===== config.mk =====
export PLATFORM = asap7
export DESIGN_NAME = booth_mac_accum
export DESIGN_NICKNAME = d
export VERILOG_FILES = /design/src/rtl/booth_mac_accum.sv
export SDC_FILE = /design/constraint.sdc
export NUM_CORES = 1
export LEC_CHECK = 0
export BUFFER_PORTS_ARGS = -buffer_cell BUFx2_ASAP7_75t_R
export CORE_ASPECT_RATIO = 1.1
export CORE_UTILIZATION = 55
export CORNER = BC
export DETAILED_ROUTE_END_ITERATION = 10
export GPL_ROUTABILITY_DRIVEN = 1
export HOLD_SLACK_MARGIN = 5.0
export PLACE_DENSITY = 0.77
export SYNTH_ARGS = -nofsm -noshare
export SYNTH_HDL_FRONTEND = slang
export SYNTH_SLANG_ARGS = --single-unit

===== constraint.sdc =====
# times in ps, capacitances in fF
create_clock -name clk -period 480 [get_ports clk]
set_input_delay 144 -clock clk [delete_from_list [all_inputs] [get_ports clk]]
set_output_delay 144 -clock clk [all_outputs]
set_load 5 [all_outputs]

===== src/rtl/booth_mac_accum.sv =====
// rtl/booth_mac_accum.sv - saturating frame accumulator behind the Booth radix-8 multiplier
module booth_mac_accum #(
  parameter int ACC_W = 24,
  parameter int LAT   = 8
) (
  input  logic             clk,
  input  logic             rst_n,
  input  logic             tag_v,
  input  logic [1:0]       tag_sm,
  input  logic             tag_last,
  input  logic             mul_v,
  input  logic [15:0]      mul_p,
  input  logic             clr,
  output logic             res_valid,
  input  logic             res_ready,
  output logic [ACC_W-1:0] res_data,
  output logic [7:0]       res_count,
  output logic             res_sat,
  output logic             err_drop,
  output logic             err_align
);

  localparam logic [ACC_W-1:0] ACC_MAX = {1'b0, {(ACC_W-1){1'b1}}};
  localparam logic [ACC_W-1:0] ACC_MIN = {1'b1, {(ACC_W-1){1'b0}}};

  // Side-band delay line: {v, sm[1:0], last}, one entry per multiplier stage
  logic [3:0] dl [LAT];

  logic       dv;
  logic [1:0] dsm;
  logic       dlast;

  // Always shifts; the multiplier never stalls so neither does its shadow
  always_ff @(posedge clk or negedge rst_n) begin
    if (!rst_n) begin
      for (int i = 0; i < LAT; i++) dl[i] <= 4'd0;
    end else begin
      dl[0] <= {tag_v, tag_sm, tag_last};
      for (int i = 1; i < LAT; i++) dl[i] <= dl[i-1];
    end
  end

  assign dv    = dl[LAT-1][3];
  assign dsm   = dl[LAT-1][2:1];
  assign dlast = dl[LAT-1][0];

  // Running frame state
  logic [ACC_W-1:0] acc;
  logic [7:0]       cnt;
  logic             fsat;

  logic             consume;
  logic [ACC_W-1:0] ext;
  logic [ACC_W:0]   sum_w;
  logic             ovf;
  logic [ACC_W-1:0] clamped;
  logic [7:0]       cnt_next;
  logic             sat_next;

  assign consume  = mul_v && dv;
  // Any signed operand makes the product signed; only 00 is a pure unsigned product
  assign ext      = (dsm != 2'b00) ? {{(ACC_W-16){mul_p[15]}}, mul_p}
                                   : {{(ACC_W-16){1'b0}}, mul_p};
  // One guard bit: overflow shows up as the top two bits disagreeing
  assign sum_w    = {acc[ACC_W-1], acc} + {ext[ACC_W-1], ext};
  assign ovf      = sum_w[ACC_W] ^ sum_w[ACC_W-1];
  assign clamped  = ovf ? (sum_w[ACC_W] ? ACC_MIN : ACC_MAX) : sum_w[ACC_W-1:0];
  assign cnt_next = (cnt == 8'hFF) ? cnt : cnt + 8'd1;
  assign sat_next = fsat | ovf;

  // FIFO handshake
  logic [1:0] occ;
  logic       pop;
  logic       push_req;
  logic       push;
  logic       drop;

  assign pop      = res_valid && res_ready;
  assign push_req = consume && dlast;
  // A pop in the same cycle frees the slot, so a full buffer still accepts
  assign push     = push_req && ((occ != 2'd2) || pop);
  assign drop     = push_req && (occ == 2'd2) && !pop;

  // Accumulate; a frame-last product restarts the frame in the same cycle
  always_ff @(posedge clk or negedge rst_n) begin
    if (!rst_n) begin
      acc  <= '0;
      cnt  <= 8'd0;
      fsat <= 1'b0;
    end else if (clr || (consume && dlast)) begin
      acc  <= '0;
      cnt  <= 8'd0;
      fsat <= 1'b0;
    end else if (consume) begin
      acc  <= clamped;
      cnt  <= cnt_next;
      fsat <= sat_next;
    end
  end

  // Sticky error flags; clr takes priority over a same-cycle event
  always_ff @(posedge clk or negedge rst_n) begin
    if (!rst_n) begin
      err_align <= 1'b0;
      err_drop  <= 1'b0;
    end else if (clr) begin
      err_align <= 1'b0;
      err_drop  <= 1'b0;
    end else begin
      if (mul_v != dv) err_align <= 1'b1;
      if (drop)        err_drop  <= 1'b1;
    end
  end

  // Two-entry result buffer
  logic [ACC_W-1:0] mem_data [2];
  logic [7:0]       mem_cnt  [2];
  logic             mem_sat  [2];
  logic             wr_ptr;
  logic             rd_ptr;

  // Storage and pointers; entries are cleared on reset so res_data reads 0
  always_ff @(posedge clk or negedge rst_n) begin
    if (!rst_n) begin
      for (int i = 0; i < 2; i++) begin
        mem_data[i] <= '0;
        mem_cnt[i]  <= 8'd0;
        mem_sat[i]  <= 1'b0;
      end
      wr_ptr <= 1'b0;
      rd_ptr <= 1'b0;
      occ    <= 2'd0;
    end else begin
      if (push) begin
        mem_data[wr_ptr] <= clamped;
        mem_cnt[wr_ptr]  <= cnt_next;
        mem_sat[wr_ptr]  <= sat_next;
        wr_ptr           <= ~wr_ptr;
      end
      if (pop) rd_ptr <= ~rd_ptr;
      case ({push, pop})
        2'b10:   occ <= occ + 2'd1;
        2'b01:   occ <= occ - 2'd1;
        default: occ <= occ;
      endcase
    end
  end

  assign res_valid = (occ != 2'd0);
  assign res_data  = mem_data[rd_ptr];
  assign res_count = mem_cnt[rd_ptr];
  assign res_sat   = mem_sat[rd_ptr];

endmodule

==> results.md, run 1 <==
- The run finished with clean final reports.
- The antenna diode count is 0.
- The clock passes through at most 2 buffers.
- The smallest setup slack after layout is ~26 ps.
- Across the routed clock network, the largest skew measured is about 4.6 ps.
- The floorplan step set the die width to 16.0 um.
- The sequential fraction of the synthesis area is a little over two fifths.
- The worst setup path category is in2reg.
- The synthesis warning total is 1.
- Summing all placed instances gives a cell area of approximately 140 um2.
- The number of max-cap violations is 0.
- Derived from the worst setup path, the maximum achievable clock frequency is roughly 2200 MHz.
- In this run the tool buffered the top-level ports with 60 buffer cells.
- The internal portion of the total power is 1.14 mW.
- After layout, the design draws a total of around 1.9 mW.
- A synthesized cell averages ~0.14 um2.
- The total global-route track usage is roughly a tenth.
- The share of total power dissipated in combinational logic is 43.8%.
- Across the VDD grid, the largest voltage drop is 0.00455 V.
- Wire segments on M4 add up to ~200 um in the final route.
- Setup repair after global routing left no endpoint under its margin.
- The highest metal layer with signal wires is M5.
- The sequential cell fraction of total power is 32.2%.
- The data arrival time of the worst path is 498 ps.
- The static power due to leakage is roughly 75 nW.
- The top cell type's share of synthesized area is 43.9%.
- The number of instances in the synthesized netlist is between 800 and 900.
- The largest total area in the synthesized netlist belongs to DFFASRHQNx1_ASAP7_75t_R.
- The clock tree root buffer cell is BUFx4_ASAP7_75t_R.
- The net count reported at finish is roughly 1100.
- In this run the worst setup path begins at mul_p[9].
- The pre-CTS worst setup slack is -29.4 ps.
- The slowest stage of the critical path belongs to the cell FAx1_ASAP7_75t_R.
- Setup violations remaining at the end of the flow were counted as 0.
- The number of resized instances in the post-cts repair step is 0.
- The first global-routing pass estimated approximately 3700 um of wire.
- The maximum number of pins on one net before global-route repair is 80.
- The clock-pin transition on the worst setup and hold timing paths is ~13 ps.
- The per-cell via count in the routed design is about 6.9.
- The min-delay analysis places its worst path in the category reg2reg.
- The count of different cell masters after synthesis is between 40 and 50.
- The total length of routed wires is 2260 um.
- The most numerous cell type found on the critical path is OA211x2_ASAP7_75t_R.
- Of all nets on the critical path, the largest fanout is 6.
- The async set-reset flop share out of synthesis is 100%.
- The clock tree synthesis step divided the H-tree into 4 levels.
- Detailed placement finished with a half-perimeter wire length of roughly 1700 um.
- The die is approximately 17 um tall.
- The number of global-route vias before repair came to ~7600.
- The design area is between 100 and 150 um2.
- The worst pin sits at a relative slew slack of approximately 33%.
- At the end of routability-driven placement, the weighted congestion stood at ~0.57.
- The clock network fraction of total power is about a quarter.
- The kind of end point of the critical path is a register.
- The source-to-sink clock delay at the later pin of the worst-skew pair is between 60 and 70 ps.
- For the pin with the worst max-slew slack, the measured transition is roughly 210 ps.
- The M2 layer wirelength in the final routing is between 800 and 900 um.
- Buffers inserted during clock tree synthesis total 17.
- Detailed routing placed a total of roughly 1200 um of wire on M3.
- During I/O placement, the number of pins put on the boundary was between 60 and 70.
- The leading cell type by number of instances after synthesis is DFFASRHQNx1_ASAP7_75t_R.
- The data required time at the worst endpoint is ~520 ps.
- The number of hold violations in the final report is 0.
- For this design the ratio of total power to cell area is around 13000 mW/mm2.
- Buffers added to address setup during post-CTS repair amount to 0.
- The first routing iteration left between 150 and 200 violations.
- The number of antenna-violating nets in the routed design is 0.
- Compared with the post-synthesis result, the final layout area differs by 19.9%.
- The initial cell density of the core is a little under three fifths.
- Sorting the synthesized cells by area gives the leading types as DFFASRHQNx1_ASAP7_75t_R (44%), OA21x2_ASAP7_75t_R (5.9%), NAND2x1_ASAP7_75t_R (5.2%), XNOR2x2_ASAP7_75t_R (4.1%), INVx1_ASAP7_75t_R (3.9%).
- After clock tree synthesis, the flow added hold-fix buffers numbering 0.
- The routed wirelength normalized by instance count is ~1.9 um.
- The cell row count is 56.
- For this run, the leading register cell type out of synthesis is DFFASRHQNx1_ASAP7_75t_R.
- The worst hold slack is roughly 29 ps.
- The area of the mapped netlist is around 120 um2.
- The first-pass iteration count of the detailed router is 4.
- The worst setup path is launched from an input pin.
- Global routing finished with a remaining overflow of 0.
- In this design, the stage delay of the slowest critical-path cell is roughly 56 ps.
- The number of clock sinks is 137.
- For this run, the share of the core covered by cells in the final layout is about two thirds.
- The analysis attributes to net switching a power of around 0.73 mW.
- The core region is between 200 and 250 um2.
- Traced cell by cell, the critical path runs through BUFx2 > XNOR2x2 > AND2x4 > OA211x2 > OA211x2 > AO211x2 > AOI21x1 > AND4x1 > OAI22x1 > FAx1 > BUFx3 > OR2x2 > BUFx6f > AO21x1 > NAND2x1 > OA21x2.
- In the final layout, the share of cells above drive strength 1 is between 30% and 40%.
- In this run the critical register-to-register path is launched from acc[2].
- After synthesis, the most frequently instantiated cells are DFFASRHQNx1_ASAP7_75t_R (137), INVx1_ASAP7_75t_R (105), NAND2x1_ASAP7_75t_R (71), OA21x2_ASAP7_75t_R (69), AND2x2_ASAP7_75t_R (49).
- After synthesis the netlist holds a flip-flop and latch count of 137.
- The final cycle utilization of the critical path is a little over nine tenths.
- The final max-slew violation count is 0.
- The post-route DRC violation count is 0.
- The beginning of the worst hold path is dl[4].
- The switching power as a share of total power is 39.1%.
- TritonCTS built the clock tree.
- The routed layout has between 8000 and 9000 vias.
- After layout, the minimum clock period comes to between 400 and 500 ps.
- The total die area is about 280 um2.
==> per-layer routing <==
layer,up-vias,track usage (%)
M7,-,0
M6,0,0
M5,0,2.28
M4,49,1.88
M3,467,21.7
M2,4628,23.3
M1,3098,-
==> final timing paths <==
check | endpoint | slack (ps) | depth (start not counted)
worst max-delay path | mem_data[2] | 26 | 16
worst min-delay path | dl[0] | 29 | 1
worst max register to register | mem_data[2] | 60 | 15
worst min register to register | dl[0] | 29 | 1
max in group asynchronous | cnt[1] | 281 | 2
min in group asynchronous | dl[27] | 107 | 1
==> power groups by stage <==
stage | logic (mW) | registers, mW | clock network, mW
5_1_grt | 0.853 | 0.607 | 0.465
2_1_floorplan | 0.650 | 0.597 | 0
6_report | 0.818 | 0.601 | 0.447
3_5_place_dp | 0.820 | 0.609 | 0
4_1_cts | 0.823 | 0.601 | 0.451
3_3_place_gp | 0.815 | 0.607 | 0
==> sequential cells by signal (all words and copies together), names as in the netlist, 2 cells and up <==
register  cells
acc          24
cnt           8
dl           32
mem_cnt      16
mem_data     48
mem_sat       2
occ           2
==> area by class of cell <==
cell class,count,area (um2)
flip-flops and latches,137,51.9
repair buffers,128,10.8
clock buffers,18,3.60
tie cells,137,5.99
multi-input cells,536,58.5
well taps,112,3.27
fillers,1114,68.7
inverters,109,4.84
clock inverters,14,2.97
==> stage by stage <==
stage | setup TNS [ps] | std cells
after floorplan | -4.83 | 960
after CTS | 0 | 1191
final | 0 | 1191
after global placement | -749 | 1159
after global routing | 0 | 1191
after detailed placement | -1004 | 1159
==> critical path: cells and delay by family <==
family	cells	cell delay (ps)
buffers and inverters	3	55
XOR/XNOR	1	27
AO/OA/AOI/OAI	7	134
AND/OR/NAND/NOR	4	79
adder cells (fa/ha/maj)	1	56
==> kinds of logic after synthesis <==
group           share of synthesized area (%)
buf+inv                                  6.86
fa+ha+maj                                1.12
other cells                            0.0370
compound gates                           22.7
xor+xnor                                 6.15
flops                                    43.9
simple gates                             19.2
==> layout by cell type (no fill, tap or decap), drive strengths merged, types with 34 or more instances in the layout <==
cell type  count
AND2          49
AO21          50
BUF          146
DFFASRHQN    137
INV          116
NAND2         71
NOR2          40
OA21          69
TIEHI        137
XNOR2         34
(Power assumes the default switching activity.)
==> run 2: changes to the inputs <==
--- a/config.mk
+++ b/config.mk
@@ -6,13 +6,13 @@
 export NUM_CORES = 1
 export LEC_CHECK = 0
 export BUFFER_PORTS_ARGS = -buffer_cell BUFx2_ASAP7_75t_R
-export CORE_ASPECT_RATIO = 1.1
+export CORE_ASPECT_RATIO = 0.6
 export CORE_UTILIZATION = 55
 export CORNER = BC
 export DETAILED_ROUTE_END_ITERATION = 10
 export GPL_ROUTABILITY_DRIVEN = 1
 export HOLD_SLACK_MARGIN = 5.0
-export PLACE_DENSITY = 0.77
+export PLACE_DENSITY = 0.74
 export SYNTH_ARGS = -nofsm -noshare
 export SYNTH_HDL_FRONTEND = slang
 export SYNTH_SLANG_ARGS = --single-unit
==> constraint.sdc (replaced) <==
# times in ps, capacitances in fF
create_clock -name clk -period 487 [get_ports clk]
set_input_delay 146.1 -clock clk [delete_from_list [all_inputs] [get_ports clk]]
set_output_delay 146.1 -clock clk [all_outputs]
set_load 5 [all_outputs]
==> results.md, run 2 (same netlist as run 1, synthesis figures left out) <==
- The flow ran to the end, and the final reports show no timing, DRC or antenna violations.
- The number of buffers and inverters on the critical path is 4 (+1).
- The total power density per cell area is 13000 mW/mm2 (-1.3%).
- The proportion of power drawn by combinational gates came to 44.1% (+0.3 points).
- The worst relative slew slack came to 47.9% (+15 points).
- The worst setup path is captured at a register.
- The end of the worst hold path is dl[10].
- The critical path goes through BUFx2 > XNOR2x2 > AND2x2 > OA211x2 > OA211x2 > AO211x2 > AOI21x1 > AND4x1 > OAI22x1 > FAx1 > BUFx3 > BUFx3 > XOR2x2 > INVx1 > OR3x1 > NOR2x1 > OR4x2.
- The total global-route track usage is 10.6% (+0.48 points).
- The depth of the worst register-to-register path came to 16 (+1).
- The final max-slew violation count is 0 (unchanged).
- The count of hold buffers inserted by post-cts repair is 0 (unchanged).
- The sequential cell fraction of total power was 33.3% (+1.1 points).
- The tree is rooted in a BUFx4_ASAP7_75t_R.
- The slew of the pin with the lowest slew margin was 167 ps (-47.9 ps).
- The number of antenna-violating nets in the routed design is 0 (unchanged).
- The first-pass iteration count of the detailed router was 4 (unchanged).
- The initial cell density of the core was 56.6% (+0.38 points).
- The peak per-stage delay on the critical path was 56 ps (about the same).
- The count of port buffers added during placement is 60 (unchanged).
- The maximum number of pins on one net before global-route repair came to 60 (-25%).
- Timing would allow up to 2130 MHz.
- The number of resized instances in the post-cts repair step is 0 (unchanged).
- The proportion of layout cells with a drive suffix above 1 is 35.3% (-0.43 points).
- The worst-case vdd ir drop is 0.00386 V (-15%).
- The cell row count came to 41 (-27%).
- The reg-to-reg endpoint is mem_data[42].
- The final cycle utilization of the critical path is 96.3%.
- The maximum net fanout on the critical path was 4 (-2).
- The number of buffers on the longest clock path came to 2 (unchanged).
- The net count reported at finish is 1094 (+0.091%).
- The worst setup path is launched from an input pin.
- The clock skew after layout was 5.56 ps (+0.989 ps).
- The beginning of the worst hold path is dl[14].
- The instance count after placement with tap cells included is 1129 (-2.6%).
- The violation count after the first detailed-route iteration came to 173 (-12%).
- The static power due to leakage came to 74.4 nW (-1.3%).
- The placeable core area is 209 um2 (-0.68%).
- The total length of routed wires was 2360 um (+4.5%).
- The cell type of the slowest stage on the worst timing path is FAx1_ASAP7_75t_R.
- The boundary pin count was 61 (unchanged).
- The startpoint of the lowest-slack register-to-register path is acc[2].
- The number of levels in the clock H-tree is 4 (unchanged).
- The data arrival time of the worst path is 514 ps (+16 ps).
- The first-pass GRT wire length is 3780 um (+3.0%).
- The per-cell via count in the routed design is 7.26 (+4.9%).
- The smallest setup slack after layout was 17.9 ps (-7.61 ps).
- The global routing M4 resource utilization came to 3.21% (+1.3 points).
- The pre-CTS worst setup slack is -55.2 ps (-25.8 ps).
- The layer with the highest usage after global routing is M2.
- The source-to-sink clock delay at the later pin of the worst-skew pair came to 64 ps (about the same).
- For the finished layout, the period the worst path requires is approximately 470 ps.
- The largest registers in the layout are mem_data (48), dl (32), acc (24).
- The global-route track usage on M3 was 18.7% (-3.1 points).
- The routed wirelength normalized by instance count was 2.04 um (+7.6%).
- The post-route DRC violation count came to 0 (unchanged).
- The final cell count without fillers was 1157 (-2.9%).
- In the layout the commonest cells are DFFASRHQNx1_ASAP7_75t_R (137), TIEHIx1_ASAP7_75t_R (137), INVx1_ASAP7_75t_R (105).
- The total grt overflow is 0 (unchanged).
- The number of buffers inserted to repair setup after CTS came to 0 (unchanged).
- The switching power as a share of total power is 37.8% (-1.4 points).
- The number of clock sinks is 137 (unchanged).
- The worst hold path belongs to the class reg2reg.
- The number of global-route vias before repair is 7487 (-1.0%).
- The number of buffers created by CTS is 17 (unchanged).
- The die height was 13.4 um (-23%).
- Counting flops per register, the top entry is mem_data.
- The clock network fraction of total power is 22.6% (-1.3 points).
- The flip-flop count of the largest register after layout was 48 (unchanged).
- Setup repair after global routing left no endpoint under its margin.
- The placer's final routability congestion estimate was 0.566 (-0.82%).
- The final core area utilization is 66.3% (-1.1 points).
- The via total after detailed routing is 8403 (+2.0%).
- The data required time at the worst endpoint is 532 ps (+8 ps).
- The hold path depth came to 1 (unchanged).
- The final setup violation count is 0 (unchanged).
- The clock-pin transition on the worst setup and hold timing paths is 12 ps (about the same).
- The worst setup path category is in2reg.
- The family with the most delay on the worst path is compound AO/OA/AOI/OAI gates.
- The M2 usage is 28.3% (+5.0 points).
- The internal power contribution is 1.12 mW (-1.4%).
- TritonCTS built the clock tree.
- The number of hold violations in the final report is 0 (unchanged).
- The placed wire-length estimate came to 1770 um (+5.4%).
- The worst hold slack came to 27.4 ps (-1.71 ps).
- The sum of internal, switching and leakage power was 1.80 mW (-3.6%).
- The number of max-cap violations came to 0 (unchanged).
- The total die area is 280 um2 (+0.66%).
- The register-to-register path setup slack is 63 ps (+3 ps).
- The layout overhead on the synthesized area is 17.1%.
- The die width was 20.9 um (+31%).
- The antenna diode count is 0 (unchanged).
- The net switching component of the power is 0.680 mW (-6.9%).
[run 2: cell types whose count changed in the layout (fill, tap and decap cells not counted), moves of 3 or more]
cell and change:
BUFx3_ASAP7_75t_R +5, BUFx6f_ASAP7_75t_R -4, CKINVDCx5p33_ASAP7_75t_R -3, CKINVDCx6p67_ASAP7_75t_R -3, INVx3_ASAP7_75t_R +5, INVx4_ASAP7_75t_R -4
[run 2: routing by layer]
| metal | vias to the layer above | routed length [um] | part of all wire (%) |
|---|---|---|---|
| M1 | 3095 | - | - |
| M2 | 4636 | 922 | 39 |
| M3 | 615 | 1040 | 44 |
| M4 | 57 | 347 | 15 |
| M5 | 0 | 47 | 2.0 |
| M6 | 0 | 0 | 0 |
| M7 | - | 0 | 0 |
[run 2: worst max path at each step]
| stage | depth (start not counted) | startpoint | endpoint |
|---|---|---|---|
| floorplan | 16 | mul_p[10] | acc[14] |
| global placement | 16 | mul_p[9] | mem_data[42] |
| detailed placement | 16 | mul_p[9] | mem_data[42] |
| CTS | 16 | mul_p[9] | mem_data[42] |
| global route | 17 | mul_p[9] | mem_data[18] |
| finish | 17 | mul_p[9] | mem_data[42] |
[run 2: cell type report]
| cell class | instances | area [um2] |
|---|---|---|
| clock buffer | 20 | 4.01 |
| fill | 1077 | 70.6 |
| multi-input combinational | 536 | 58.3 |
| clock inverter | 7 | 0.554 |
| tap | 82 | 2.39 |
| sequential | 137 | 51.9 |
| inverter | 109 | 4.84 |
| tie | 137 | 5.99 |
| timing repair buffer | 129 | 10.7 |
[run 2: through the flow]
step,cell area [um2],TNS (ps)
after floorplan,124,-0.300
after global placement,134,-1805
after detailed placement,134,-2447
after CTS,139,0
after global routing,139,0
final,139,0
[run 2: power by group through the flow]
stage	Sequential [mW]	Clock, mW	Combinational, mW
6_report	0.598	0.407	0.794
5_1_grt	0.604	0.423	0.828
4_1_cts	0.598	0.409	0.797
3_5_place_dp	0.605	0	0.794
3_3_place_gp	0.603	0	0.791
2_1_floorplan	0.588	0	0.638
==> run 3: changes to the inputs <==
--- a/config.mk
+++ b/config.mk
@@ -7,6 +7,7 @@
 export LEC_CHECK = 0
 export BUFFER_PORTS_ARGS = -buffer_cell BUFx2_ASAP7_75t_R
 export CORE_ASPECT_RATIO = 0.6
+export CORE_MARGIN = 1.2
 export CORE_UTILIZATION = 55
 export CORNER = BC
 export DETAILED_ROUTE_END_ITERATION = 10
==> results.md, run 3 (same netlist as run 1, synthesis figures left out) <==
- The number of buffers on the longest clock path is 2 (unchanged).
- The worst hold slack came to 28.9 ps (+1.51 ps).
- The antenna diode count is 0 (unchanged).
- The post-placement cell area is 133 um2 (-0.39%).
- The maximum net fanout on the critical path is 5 (+1).
- The tightest min-delay check is of the reg2reg type.
- The number of levels in the clock H-tree was 4 (unchanged).
- The boundary pin count is 61 (unchanged).
- The design area is 138 um2 (-0.18%).
- The worst hold path begins at dl[17].
- The first-pass iteration count of the detailed router came to 4 (unchanged).
- The total die area is 294 um2 (+5.0%).
- The worst-case vdd ir drop is 0.00399 V (+3.4%).
- The placer's final routability congestion estimate came to 0.566 (about the same).
- The layout overhead on the synthesized area is 16.9%.
- The final cycle utilization of the critical path is 92.3% (-4.0 points).
- The peak per-stage delay on the critical path is 48 ps (-8 ps).
- The static power due to leakage is 74.3 nW (-0.12%).
- CTS placed an instance of BUFx4_ASAP7_75t_R at the clock tree root.
- STA classifies the critical path startpoint as an input pin.
- The placeable core area is 209 um2 (-0.29%).
- The number of clock sinks is 137 (unchanged).
- The count of hold buffers inserted by post-cts repair is 0 (unchanged).
- The number of global-route vias before repair is 7307 (-2.4%).
- In the layout the commonest cells are DFFASRHQNx1_ASAP7_75t_R (137), TIEHIx1_ASAP7_75t_R (137), INVx1_ASAP7_75t_R (105).
- The die width is 21.3 um (+1.9%).
- The sum of internal, switching and leakage power is 1.83 mW (+1.7%).
- The register with the most flip-flops is mem_data.
- The maximum number of pins on one net before global-route repair was 68 (+13%).
- The placed wire-length estimate is 1800 um (+1.6%).
- The proportion of layout cells with a drive suffix above 1 came to 35.1% (-0.24 points).
- The worst setup path category is in2reg.
- The worst setup path is captured at a register.
- The final period demand of the worst path came to 450 ps (-19.4 ps).
- The slew of the pin with the lowest slew margin is 161 ps (-5.37 ps).
- The number of buffers created by CTS is 17 (unchanged).
- The total global-route track usage is 10.0% (-0.55 points).
- The worst register-to-register path begins at acc[2].
- The total power density per cell area is 13200 mW/mm2 (+1.9%).
- The largest registers in the layout are mem_data (48), dl (32), acc (24).
- The slowest stage of the critical path belongs to the cell FAx1_ASAP7_75t_R.
- The routed wirelength normalized by instance count came to 2.10 um (+2.8%).
- The most common cell type on the critical path is OA211x2_ASAP7_75t_R.
- The flip-flop count of the largest register after layout is 48 (unchanged).
- The initial cell density of the core is 56.7% (+0.16 points).
- In this run the worst setup path terminates at mem_data[42].
- Walking the worst path, the cells encountered are BUFx2 > XNOR2x2 > AND2x2 > OA211x2 > OA211x2 > AO211x2 > AOI21x1 > AND4x1 > OAI22x1 > FAx1 > BUFx3 > BUFx6f > XOR2x2 > INVx1 > OR3x1 > NOR2x1 > OR4x2.
- The data arrival time of the worst path is 495 ps (-20 ps).
- The worst relative slew slack is 49.5% (+1.7 points).
- The clock-pin transition on the worst setup and hold timing paths was 13 ps (about the same).
- The number of hold violations in the final report came to 0 (unchanged).
- The data required time at the worst endpoint came to 532 ps (about the same).
- Grouping stages by cell kind, the critical path spends the most delay in compound AO/OA/AOI/OAI gates.
- The total grt overflow was 0 (unchanged).
- The depth of the worst register-to-register path is 16 (unchanged).
- The number of max-cap violations is 0 (unchanged).
- The total length of routed wires is 2420 um (+2.4%).
- The register-to-register path setup slack came to 81 ps (+17 ps).
- The run finished with clean final reports.
- The upper clock frequency limit is 2220 MHz (+4.3%).
- The reg-to-reg endpoint is mem_data[42].
- The post-route DRC violation count is 0 (unchanged).
- The violation count after the first detailed-route iteration is 231 (+34%).
- The number of buffers and inverters on the critical path is 4 (unchanged).
- The number of antenna-violating nets in the routed design is 0 (unchanged).
- The clock skew after layout is 4.87 ps (-0.694 ps).
- The net count reported at finish is 1087 (-0.64%).
- The final setup violation count is 0 (unchanged).
- TritonCTS built the clock tree.
- The number of buffers inserted to repair setup after CTS is 0 (unchanged).
- The per-cell via count in the routed design is 7.34 (+1.1%).
- The depth of the critical timing path with buffers and inverters included came to 17 (unchanged).
- The cell row count is 41 (unchanged).
- The first-pass GRT wire length came to 3800 um (+0.53%).
- The number of resized instances in the post-cts repair step is 0 (unchanged).
- The die height is 13.8 um (+3.0%).
- The final core area utilization came to 66.3% (+0.071 points).
- The first element of the critical path is mul_p[9].
- The count of port buffers added during placement is 60 (unchanged).
- The source-to-sink clock delay at the later pin of the worst-skew pair is 64 ps (about the same).
- The via total after detailed routing is 8467 (+0.76%).
- Setup repair after global routing left no endpoint under its margin.
- The final max-slew violation count is 0 (unchanged).
==> run 3: changes by cell type in the layout (fill, tap and decap cells not counted) <==
cell / delta
INVx3_ASAP7_75t_R: -1
BUFx2_ASAP7_75t_R: +1
BUFx8_ASAP7_75t_R: -1
BUFx12_ASAP7_75t_R: +1
BUFx3_ASAP7_75t_R: -7
INVx5_ASAP7_75t_R: +3
==> run 3: worst reg2reg max path: cells and delay by family, from the launching register on <==
| family | cells | stage delay [ps] |
|---|---|---|
| adders and majority gates | 1 | 48 |
| DFF | 1 | 57 |
| and+or+nand+nor | 4 | 70 |
| xor gates and xnor gates | 1 | 26 |
| buffers and inverters | 4 | 61 |
| AOI/OAI and AO/OA | 6 | 127 |
==> run 3: through the flow <==
step / std cells / setup TNS, ps / worst slack (ps)
after CTS: 1153 / 0 / 40.8
final: 1153 / 0 / 37.3
after global routing: 1153 / 0 / 32.5
after global placement: 1123 / -191 / -12.9
after detailed placement: 1123 / -442 / -19.8
after floorplan: 960 / -0.300 / -0.300
==> run 3: cell type report <==
type	instances	area (um2)
inverter	109	4.84
tap	82	2.39
clock buffer	21	4.14
sequential	137	51.9
tie	137	5.99
fill	1101	70.2
clock inverter	9	0.787
multi-input combinational	536	58.3
timing repair buffer	122	10.0
==> run 3: worst min path at each step <==
stage | to | depth (start not counted) | slack [ps]
floorplan | dl[0] | 1 | 31
global placement | dl[13] | 1 | 31
detailed placement | dl[2] | 1 | 31
CTS | dl[11] | 1 | 30
global route | dl[8] | 1 | 30
finish | dl[13] | 1 | 29
==> run 3: where the power goes <==
part / internal, mW / switching [mW] / total, mW
clock: 0.249 / 0.180 / 0.429
combinational: 0.373 / 0.422 / 0.796
sequential: 0.511 / 0.0927 / 0.604
==> run 3: metal layers <==
layer	track usage [%]	up-vias	share of wire, %	routed length [um]
M4	3.26	55	12	298
M3	17.4	597	45	1080
M7	0	-	0	0
M2	26.8	4730	41	981
M1	-	3083	-	-
M5	2.35	2	2.0	48
M6	0	0	0.41	10
